## config.mk

```make
export PLATFORM = ihp-sg13g2
export DESIGN_NAME = seq_gen_moore
export DESIGN_NICKNAME = d
export VERILOG_FILES = /design/src/rtl/seq_gen_moore.sv
export SDC_FILE = /design/constraint.sdc
export NUM_CORES = 1
export LEC_CHECK = 0
export ABC_AREA = 1
export BUFFER_PORTS_ARGS = -buffer_cell sg13g2_buf_2
export CAP_MARGIN = 20
export CORE_UTILIZATION = 40
export CTS_BUF_LIST = sg13g2_buf_4 sg13g2_buf_8
export DETAILED_ROUTE_END_ITERATION = 7
export HOLD_SLACK_MARGIN = 0.03
export PLACE_DENSITY = 0.59
export SYNTH_ARGS = -nofsm -noshare
export SYNTH_HDL_FRONTEND = slang
export SYNTH_SLANG_ARGS = --single-unit
```

## constraint.sdc

```tcl
create_clock -name clk -period 1.66 [get_ports clk]
set_input_delay 0.498 -clock clk [delete_from_list [all_inputs] [get_ports clk]]
set_output_delay 0.498 -clock clk [all_outputs]
set_load 0.02 [all_outputs]
```

## src/rtl/seq_gen_moore.sv

```systemverilog
// Serial MSB-first pattern transmitter with repeat count; all outputs decoded from registered state.
// Optional inter-repetition idle gap compiled in with SEQ_GEN_GAP_EN.
module seq_gen_moore #(
   parameter int PAT_W   = 4,
   parameter int CNT_W   = 4,
   parameter int GAP_LEN = 2
) (
   input  logic             clk,
   input  logic             rst,
   input  logic             start,
   input  logic [PAT_W-1:0] pattern,
   input  logic [CNT_W-1:0] reps,
   input  logic             abort,
   output logic             dout,
   output logic             dout_valid,
   output logic             busy,
   output logic             done
);

   localparam int BW = $clog2(PAT_W);

   if (PAT_W < 2 || GAP_LEN < 1) begin : g_bad_params
      $error("seq_gen_moore: PAT_W must be >= 2 and GAP_LEN >= 1");
   end

   typedef enum logic [1:0] {
      S_IDLE  = 2'd0,
      S_SHIFT = 2'd1,
`ifdef SEQ_GEN_GAP_EN
      S_GAP   = 2'd2,
`endif
      S_DONE  = 2'd3
   } state_t;

   state_t            r_state;
   state_t            w_state_next;
   logic [PAT_W-1:0]  r_shift, w_shift_next;
   logic [PAT_W-1:0]  r_pat, w_pat_next;
   logic [CNT_W-1:0]  r_reps, w_reps_next;
   logic [BW-1:0]     r_bitcnt, w_bitcnt_next;

`ifdef SEQ_GEN_GAP_EN
   localparam int GW = (GAP_LEN > 1) ? $clog2(GAP_LEN) : 1;
   logic [GW-1:0]     r_gapcnt, w_gapcnt_next;
`endif

   always_ff @(posedge clk) begin
      if (!rst) begin
         r_state  <= S_IDLE;
         r_shift  <= '0;
         r_pat    <= '0;
         r_reps   <= '0;
         r_bitcnt <= '0;
`ifdef SEQ_GEN_GAP_EN
         r_gapcnt <= '0;
`endif
      end else begin
         r_state  <= w_state_next;
         r_shift  <= w_shift_next;
         r_pat    <= w_pat_next;
         r_reps   <= w_reps_next;
         r_bitcnt <= w_bitcnt_next;
`ifdef SEQ_GEN_GAP_EN
         r_gapcnt <= w_gapcnt_next;
`endif
      end
   end

   always_comb begin
      w_state_next  = r_state;
      w_shift_next  = r_shift;
      w_pat_next    = r_pat;
      w_reps_next   = r_reps;
      w_bitcnt_next = r_bitcnt;
`ifdef SEQ_GEN_GAP_EN
      w_gapcnt_next = r_gapcnt;
`endif
      case (r_state)
         S_IDLE: begin
            if (start) begin
               if (reps != '0) begin
                  w_shift_next  = pattern;
                  w_pat_next    = pattern;
                  w_reps_next   = reps;
                  w_bitcnt_next = BW'(PAT_W - 1);
                  w_state_next  = S_SHIFT;
               end else begin
                  w_state_next  = S_DONE;
               end
            end
         end
         S_SHIFT: begin
            if (abort) begin
               w_state_next = S_IDLE;
            end else begin
               w_shift_next  = r_shift << 1;
               w_bitcnt_next = r_bitcnt - BW'(1);
               if (r_bitcnt == '0) begin
                  if (r_reps == CNT_W'(1)) begin
                     w_state_next = S_DONE;
                  end else begin
                     // Reload from the latched copy so input changes after start are ignored.
                     w_reps_next   = r_reps - CNT_W'(1);
                     w_shift_next  = r_pat;
                     w_bitcnt_next = BW'(PAT_W - 1);
`ifdef SEQ_GEN_GAP_EN
                     w_gapcnt_next = '0;
                     w_state_next  = S_GAP;
`endif
                  end
               end
            end
         end
`ifdef SEQ_GEN_GAP_EN
         S_GAP: begin
            if (abort) begin
               w_state_next = S_IDLE;
            end else if (r_gapcnt == GW'(GAP_LEN - 1)) begin
               w_state_next = S_SHIFT;
            end else begin
               w_gapcnt_next = r_gapcnt + GW'(1);
            end
         end
`endif
         S_DONE:  w_state_next = S_IDLE;
         default: w_state_next = S_IDLE;
      endcase
   end

   always_comb begin
      dout       = (r_state == S_SHIFT) && r_shift[PAT_W-1];
      dout_valid = (r_state == S_SHIFT);
      done       = (r_state == S_DONE);
`ifdef SEQ_GEN_GAP_EN
      busy       = (r_state == S_SHIFT) || (r_state == S_GAP) || (r_state == S_DONE);
`else
      busy       = (r_state == S_SHIFT) || (r_state == S_DONE);
`endif
   end

endmodule
```

Word-level counts from Yosys, hierarchy flattened
Index checks and enable logic that the tools add are counted.

Register bits: 16. Output and inout port bits: 4.

Reduce and logical (&&, ||, !) cells: 10. Add/sub/neg operators: 2. Equality and inequality tests: 10. Multiplexer cells: 24.

Operators by type and width (count): 2-to-1 mux 4 bit (10); 2-to-1 mux 2 bit (10); case mux 4 bit (2 select lines) (2); != test 2 bit (second input constant) (4); case mux 2 bit (2 select lines) (2); != test 3 x 2 -> 1 bit (second input constant) (2); AND reduction 3 bit (2); AND reduction 6 bit (1); == test 4 x 1 -> 1 bit (second input constant) (1); logical NOT 2 bit (2); AND reduction 4 bit (1); nonzero test 4 bit (1); subtractor 4 x 1 -> 4 bit (second input constant) (1); == test 2 x 1 -> 1 bit (second input constant) (1); == test 2 bit (second input constant) (1); != test 2 x 1 -> 1 bit (second input constant) (1); nonzero test 2 bit (1); subtractor 2 x 1 -> 2 bit (second input constant) (1); logical AND 1 bit (1); logical OR 1 bit (1).

Depth between registers and ports, before layout
Gate-level depths: netlist (run 1).

Word-level depth: 5. Mapped depth: 9.

Least setup slack after synthesis (run 1)
OpenSTA, ideal clock, no wires.

Path kind: reg-to-output. From: register r_state[0]. To: output dout. Path slack: 0.495 ns. Required time: 1.162 ns. Arrival time: 0.667 ns. Stages on the path, launching flop included: 4. Path through: dfrbpq_1 > nand2_1 > buf_1 > nor2b_1.

Word-level cells in the longest chain between the ends: 2.

RTL lines: start: declaration (line 35) `state_t r_state;`; start signal: assignment (line 58) `r_state <= w_state_next;`; == test 2 x 1 -> 1 bit (line 131) `dout = (r_state == S_SHIFT) && r_shift[PAT_W-1];`; logical AND 1 bit (line 131); end: declaration (line 14) `output logic dout,`.

No other way between the ends.

Worst setup path after layout (run 1)
Ends and elaborated chain as after synthesis.

==> flow_summary.ini, run 1 <==
[run_status]
status = completed

[min_path]
worstHoldPathType = reg -> reg

[floorplanning]
dieArea_um2 = 10400
fp.coreArea_um2 = 4260
die_h_um = 102
rows = 17
design.portCount = 16
start_util = 0.420
dieWidth_um = 102
tap_cells = 0

[routing]
drt_first_iter_violations = 62
drtPass1Iterations = 4
num_vias = 915
metal2Wirelength_mm = 1.80
routedWlPerCell_um = 18.9
drtAntennaViolNets = 0
viasPerCell = 5.32
wl_metal4_um = 30
drc = 0
metal3WireLength_mm = 1.43
wirelength_mm = 3.26

[synthesis]
synth_xor_area_frac = 0.00811
yosysWarnings = 1
ys_types = 17
yosysSeqAreaShare = 0.438
syn_area_per_cell_um2 = 13.1
synth_comb_area_leader = simple AND/OR/NAND/NOR gates
syn-instance-count = 137
synth_compound_area_frac = 0.157
synth_area_um2 = 1790
yosys.area_share.simple = 0.325
synthMuxAreaShare = 0
ys_ff_latch = 16

[power]
power.density_nw_per_um2 = 452
ir_worst_vdd_mv = 3.48
power.leakage_uw = 0.141

[timing]
rsz0062_at_grt = false
setup_viol = 0
finalMaxSlewViolations = 0
min_period_ns = 1.34
slew-limit-headroom = 0.911
fin_crit_sh = 0.809
max_freq_ghz = 0.744
hold-worst-slack_ns = 0.293
drv_fanout = 0
worst_slew_pin_slew_ns = 0.222
final_hold_viol_count = 0
tns_ns = 0
finClkSkew_ns = 0.00433

[worst_setup_path]
start_kind = register
criticalPathCategory = reg -> out
setup.worst_path.end_class = primary output
cp_data_required_time_ns = 1.16
cp.arrival_ns = 0.85
crit_fanout = 6

[clock_network]
h-tree-depth = 2
cts_resized = 0
cts_tree = built
cts_setup_buffers = 0
clockBufferDepth = 2
numCtsBuffers = 5
clock_sinks = 16
clk_pin_slew_ns = 0.04
clk_latency_ns = 0.18
clockRootBuffer = buf_4
cts_hold_buf = 0

[place]
hpwl_mm = 2.59
numPortBuffers = 15
place_area_um2 = 2020
finalWeightedCongestion = 0.473

[global_route]
grt_first_pass_wirelength_mm = 5.31
overflow = 0
antenna_found_initial = 0
first_global_vias = 919
grt_use_total = 0.0471
grt_max_degree = 9

[layout]
fin_nets = 186
diodes = 0
multi_input_area_um2 = 876
layout_common_cells = 25 x nand2_1, 17 x a21oi_1, 16 x nor2_1, 16 x dfrbpq_1, 16 x tiehi
fin_area_um2 = 2090
fillers = 267
drive_gt1_frac = 0.163
area_growth_pct = 16.7
final_common_cell = nand2_1
seq_area_um2 = 784

[job]
drv_cap = 0
## critical path: stages (launching register included)
cell	delay, ns
dfrbpq_1	0.25
nand2_1	0.20
nor2b_1	0.09
buf_2	0.12
## logic make-up after synthesis
group	count (synthesis)
AO/OA/AOI/OAI	31
flip-flops	16
buffers and inverters	18
AND/OR/NAND/NOR	70
other	1
XOR/XNOR	1
## cell usage after synthesis
cell type  number  area share
a21oi_1        17       0.086
buf_1           1      0.0041
buf_2           1      0.0051
buf_8           1       0.013
dfrbpq_1       16        0.44
inv_1          15       0.046
nand2_1        25        0.10
nand2_2         3       0.018
nand2b_1        4       0.020
nand3_1        11       0.056
nor2_1         16       0.065
nor2_2          4       0.024
nor2b_1         6       0.030
nor3_2          1      0.0091
o21ai_1        14       0.071
tiehi           1      0.0041
xnor2_1         1      0.0081
## stage by stage
step	power, uW	utilization	worst slack [ns]	std cells
finish	943	0.491	0.316	172
floorplan	706	-	0.495	152
CTS	949	0.491	0.305	172
global route	990	0.491	0.206	172
global placement	746	0.474	0.376	167
detailed placement	749	0.474	0.369	167
## area by class of cell
cell class,count,area share
tie cells,16,0.0556
multi-input cells,102,0.420
flip-flops and latches,16,0.375
clock buffers,5,0.0348
repair buffers,18,0.0756
inverters,15,0.0391
## power breakdown
part           internal [uW]  switching [uW]
clock network            110            87.5
logic                   59.7            98.0
registers                570            17.5
## worst paths after layout
path,from,to,slack [ns],cells after the start
min,r_pat[1],r_pat[1],0.29,2
max,r_state[0],dout,0.32,3
max reg2reg,r_state[0],r_reps[3],0.53,7
min reg2reg,r_pat[1],r_pat[1],0.29,2
## layer usage
metal | global-route usage | part of all wire
Metal2 | 0.119 | 0.55
Metal3 | 0.0750 | 0.44
Metal4 | 0 | 0.0092
Metal5 | 0 | 0
## state kept, by name (all words and copies together) (netlist names)
name and count:
r_pat 4, r_reps 4, r_shift 4, r_bitcnt 2, r_state 2
Power figures use the tool's default switching activity.
==> run 2: changes to the inputs <==
==> constraint.sdc (replaced) <==
create_clock -name clk -period 1.25 [get_ports clk]
set_input_delay 0.375 -clock clk [delete_from_list [all_inputs] [get_ports clk]]
set_output_delay 0.375 -clock clk [all_outputs]
set_load 0.02 [all_outputs]
==> flow_summary.ini, run 2 (synthesis gave the netlist of run 1 again) <==
[layout]
final_common_cell = nand2_1
fin_nets = 189
diodes = 0
fillers = 297
area_growth_pct = 18.7
top_regs = r_pat x4, r_reps x4, r_shift x4
seq_area_um2 = 786
drive_gt1_frac = 0.177
multi_input_area_um2 = 880
fin_area_um2 = 2120
layout_common_cells = 24 x nand2_1, 17 x a21oi_1, 16 x nor2_1, 16 x tiehi

[timing]
min_period_ns = 1.16
max_freq_ghz = 0.859
rsz0062_at_grt = false
setup_viol = 0
finClkSkew_ns = 0.00719
fin_ws_ns = 0.0854
final_hold_viol_count = 0
fin_crit_sh = 0.932
worst_slew_pin_slew_ns = 0.217
drv_fanout = 0
slew-limit-headroom = 0.914
finalMaxSlewViolations = 0
tns_ns = 0

[min_path]
hp-start = r_pat[1]
worstHoldPathType = reg -> reg

[floorplanning]
dieWidth_um = 102
tap_cells = 0
rows = 17
fp.coreArea_um2 = 4260
dieArea_um2 = 10400
design.portCount = 16
die_h_um = 102
start_util = 0.420

[clock_network]
cts_resized = 1
cts_setup_buffers = 0
h-tree-depth = 2
clk_latency_ns = 0.19
cts_tree = built
numCtsBuffers = 5
cts_hold_buf = 0
clockBufferDepth = 2
clockRootBuffer = buf_4
clock_sinks = 16
clk_pin_slew_ns = 0.04

[run_status]
status = completed

[worst_setup_path]
cp-startpoint = r_state[0]
cp_data_required_time_ns = 0.88
cp.arrival_ns = 0.79
cp_cell_sequence = inv_1, nor2_2, buf_4, buf_2
criticalPathCategory = reg -> out
cpPeakStageDelay_ns = 0.22
path_buf_inv = 3
timing.rr.start = r_reps[0]
crit_fanout = 7
start_kind = register
setup.worst_path.end_class = primary output
critPathSlowestCell = dfrbpq_2
critPathTopFamily = buffers and inverters

[job]
drv_cap = 0

[power]
ir_worst_vdd_mv = 2.80
power.density_nw_per_um2 = 595
power.leakage_uw = 0.134

[routing]
metal2Wirelength_mm = 1.80
viasPerCell = 5.32
metal3WireLength_mm = 1.55
wirelength_mm = 3.41
drc = 0
drtAntennaViolNets = 0
routedWlPerCell_um = 19.5
drtPass1Iterations = 3
num_vias = 931
wl_metal4_um = 61
drt_first_iter_violations = 48

[place]
place_area_um2 = 2040
hpwl_mm = 2.65
dp_slack_ns = 0.0885
finalWeightedCongestion = 0.475
numPortBuffers = 15

[global_route]
first_global_vias = 985
grt_max_degree = 9
grt_use_total = 0.0502
overflow = 0
antenna_found_initial = 0
grt_first_pass_wirelength_mm = 5.52
[run 2: changes by cell type in the layout (fill, tap and decap cells not counted), sizes merged]
cell  change
buf       +3
[run 2: final timing paths]
path,end,slack (ns),depth (start not counted)
max,dout_valid,0.09,4
min,r_pat[1],0.29,2
max reg2reg,r_reps[3],0.15,9
min reg2reg,r_pat[1],0.29,2
[run 2: layer usage]
metal	global-route usage	part of all wire	vias to the layer above
Metal2	0.133	0.53	411
Metal1	-	-	513
Metal4	0.000934	0.018	0
Metal5	0	0	-
Metal3	0.0750	0.45	7
[run 2: worst min-delay path, cell delays in order, from the launching register on]
cell and delay [ns]:
dfrbpq_1 0.17, inv_1 0.04, a21oi_1 0.05
[run 2: where the power goes]
| part | switching (uW) | internal (uW) |
|---|---|---|
| Sequential | 23.1 | 758 |
| Combinational | 130 | 83.6 |
| Clock | 122 | 146 |
| Total | 275 | 988 |
[run 2: cell type report]
class | instances | area share
Tie cell | 16 | 0.0547
Sequential cell | 16 | 0.370
Clock buffer | 5 | 0.0342
Timing Repair Buffer | 21 | 0.0880
Inverter | 15 | 0.0385
Multi-Input combinational cell | 102 | 0.415
[run 2: through the flow]
stage                     utilization  std cells  total power (uW)  hold slack, ns
after global routing            0.499        175              1330           0.314
after CTS                       0.496        175              1270           0.303
after global placement          0.479        170               994           0.282
final                           0.499        175              1260           0.294
after floorplan                     -        152               937           0.269
after detailed placement        0.479        170               998           0.291
==> run 3: changes to the inputs <==
--- a/config.mk
+++ b/config.mk
@@ -5,7 +5,6 @@
 export SDC_FILE = /design/constraint.sdc
 export NUM_CORES = 1
 export LEC_CHECK = 0
-export ABC_AREA = 1
 export BUFFER_PORTS_ARGS = -buffer_cell sg13g2_buf_2
 export CAP_MARGIN = 20
 export CORE_UTILIZATION = 40
==> flow_summary.ini, run 3 <==
[run_status]
status = completed

[synthesis]
synth_common_cells = 18 x o21ai_1, 16 x dfrbpq_1, 11 x nand2_1, 11 x nor2_1, 9 x a21oi_1
yosysSeqAreaShare = 0.444
synth_top_area_share = 0.444
synthTopCellsByArea = dfrbpq_1 44%, o21ai_1 9.2%, a21oi_1 4.6%
synth_top_cell_by_area = dfrbpq_1
syn-instance-count = 117
syn_area_per_cell_um2 = 15.1
ys_types = 26
synth_ff_type = dfrbpq_1
ys_ff_latch = 16
yosysWarnings = 1
yosysMostFrequentCell = o21ai_1
synth_area_um2 = 1770

[layout]
diodes = 0
layout_common_cells = 18 x o21ai_1, 17 x buf_2, 16 x tiehi
fillers = 275
multi_input_area_um2 = 896
seq_area_um2 = 787
area_growth_pct = 20.0
final_common_cell = o21ai_1
drive_gt1_frac = 0.200
top_regs = r_pat x4, r_reps x4, r_shift x4
fin_nets = 174

[global_route]
first_global_vias = 941
grt_use_total = 0.0488
grt_first_pass_wirelength_mm = 5.57
overflow = 0
grt_max_degree = 9
antenna_found_initial = 0

[worst_setup_path]
cp.arrival_ns = 0.77
crit_fanout = 5
cp_data_required_time_ns = 0.88
start_kind = register
rr_worst_depth = 5
criticalPathCategory = reg -> out
setup.worst_path.end_class = primary output

[clock_network]
clk_pin_slew_ns = 0.04
numCtsBuffers = 5
cts_tree = built
clockBufferDepth = 2
clock_sinks = 16
clk_latency_ns = 0.18
h-tree-depth = 2
clockRootBuffer = buf_4

[floorplanning]
dieArea_um2 = 10300
start_util = 0.418
fp.coreArea_um2 = 4230
design.portCount = 16
tap_cells = 0
die_h_um = 101
dieWidth_um = 101
rows = 17

[timing]
finalMaxSlewViolations = 0
rsz0062_at_grt = false
tns_ns = 0
max_freq_ghz = 0.873
fin_crit_sh = 0.917
setup_viol = 0
finClkSkew_ns = 0.00251
drv_fanout = 0
hold-worst-slack_ns = 0.295
final_hold_viol_count = 0
min_period_ns = 1.15
fin_ws_ns = 0.104
slew-limit-headroom = 0.905
worst_slew_pin_slew_ns = 0.239

[place]
dp_slack_ns = 0.00970
numPortBuffers = 15
hpwl_mm = 2.62
finalWeightedCongestion = 0.471

[routing]
num_vias = 889
drtAntennaViolNets = 0
viasPerCell = 5.56
drt_first_iter_violations = 46
drc = 0
wirelength_mm = 3.35
routedWlPerCell_um = 20.9
drtPass1Iterations = 4

[min_path]
min_path_cells = 2
worstHoldPathType = reg -> reg

[power]
power.density_nw_per_um2 = 570
p_clk_frac = 0.221
ir_worst_vdd_mv = 3.12
p_sw_uw = 237
combinationalPowerShare = 0.146
p_int_uw = 971
power.leakage_uw = 0.136
swShare = 0.196
power_frac_seq = 0.633

[job]
drv_cap = 0
[run 3: cell types whose count changed after synthesis, moves of 5 or more]
cell     delta
and2_1      +8
nand3_1     -8
or2_1       +5
a21oi_1     -8
nor2_1      -5
inv_1      -10
nand2_1    -14
[run 3: power by group through the flow]
stage,clock [uW],combinational [uW],sequential [uW]
3_5_place_dp,0,173,772
6_report,267,176,765
4_1_cts,277,174,764
5_1_grt,295,197,768
3_3_place_gp,0,169,770
2_1_floorplan,0,127,766
[run 3: cell type report]
cell class / count / share of cell area
Sequential cell: 16 / 0.371
Timing Repair Buffer: 25 / 0.104
Tie cell: 16 / 0.0547
Inverter: 5 / 0.0137
Multi-Input combinational cell: 93 / 0.423
Clock buffer: 5 / 0.0342
[run 3: stage by stage]
| step | area [um2] | utilization | power [uW] | cells |
|---|---|---|---|---|
| after global placement | 2030 | 0.481 | 940 | 155 |
| after CTS | 2110 | 0.498 | 1210 | 160 |
| after global routing | 2120 | 0.502 | 1260 | 160 |
| final | 2120 | 0.502 | 1210 | 160 |
| after detailed placement | 2030 | 0.481 | 945 | 155 |
| after floorplan | 1880 | - | 894 | 132 |
[run 3: path summary, 6_finish.rpt]
check        slack (ns)     endpoint   startpoint
max                0.10         dout   r_state[1]
min                0.29  r_bitcnt[1]  r_bitcnt[1]
max reg2reg        0.19   r_shift[2]    r_reps[0]
min reg2reg        0.29  r_bitcnt[1]  r_bitcnt[1]
[run 3: repair_timing]
| item | in CTS | in global routing |
|---|---|---|
| gates resized for setup | 0 | 6 |
| setup endpoints to repair | 0 | 2 |
| hold buffers | 0 | 0 |
| hold endpoints to repair | 0 | 0 |
| setup buffers | 0 | 0 |
[run 3: logic make-up (layout without fill, tap and decap cells)]
group / Yosys count / count (layout) / share of synthesized area
multiplexers: 4 / 4 / 0.0411
AND/OR/NAND/NOR: 56 / 56 / 0.285
other: 1 / 16 / 0.00411
flip-flops: 16 / 16 / 0.444
buffers and inverters: 7 / 35 / 0.0452
AO/OA/AOI/OAI: 33 / 33 / 0.181
[run 3: worst max-delay path: stages, from the launching register on]
cell	delay (ns)
dfrbpq_2	0.20
nand2b_1	0.11
inv_2	0.08
and2_1	0.10
buf_2	0.09
[run 3: per-layer routing]
layer	vias up	wire length, um	global-route usage
Metal2	385	1800	0.126
Metal3	19	1480	0.0760
Metal1	485	-	-
Metal4	0	69	0
Metal5	-	0	0
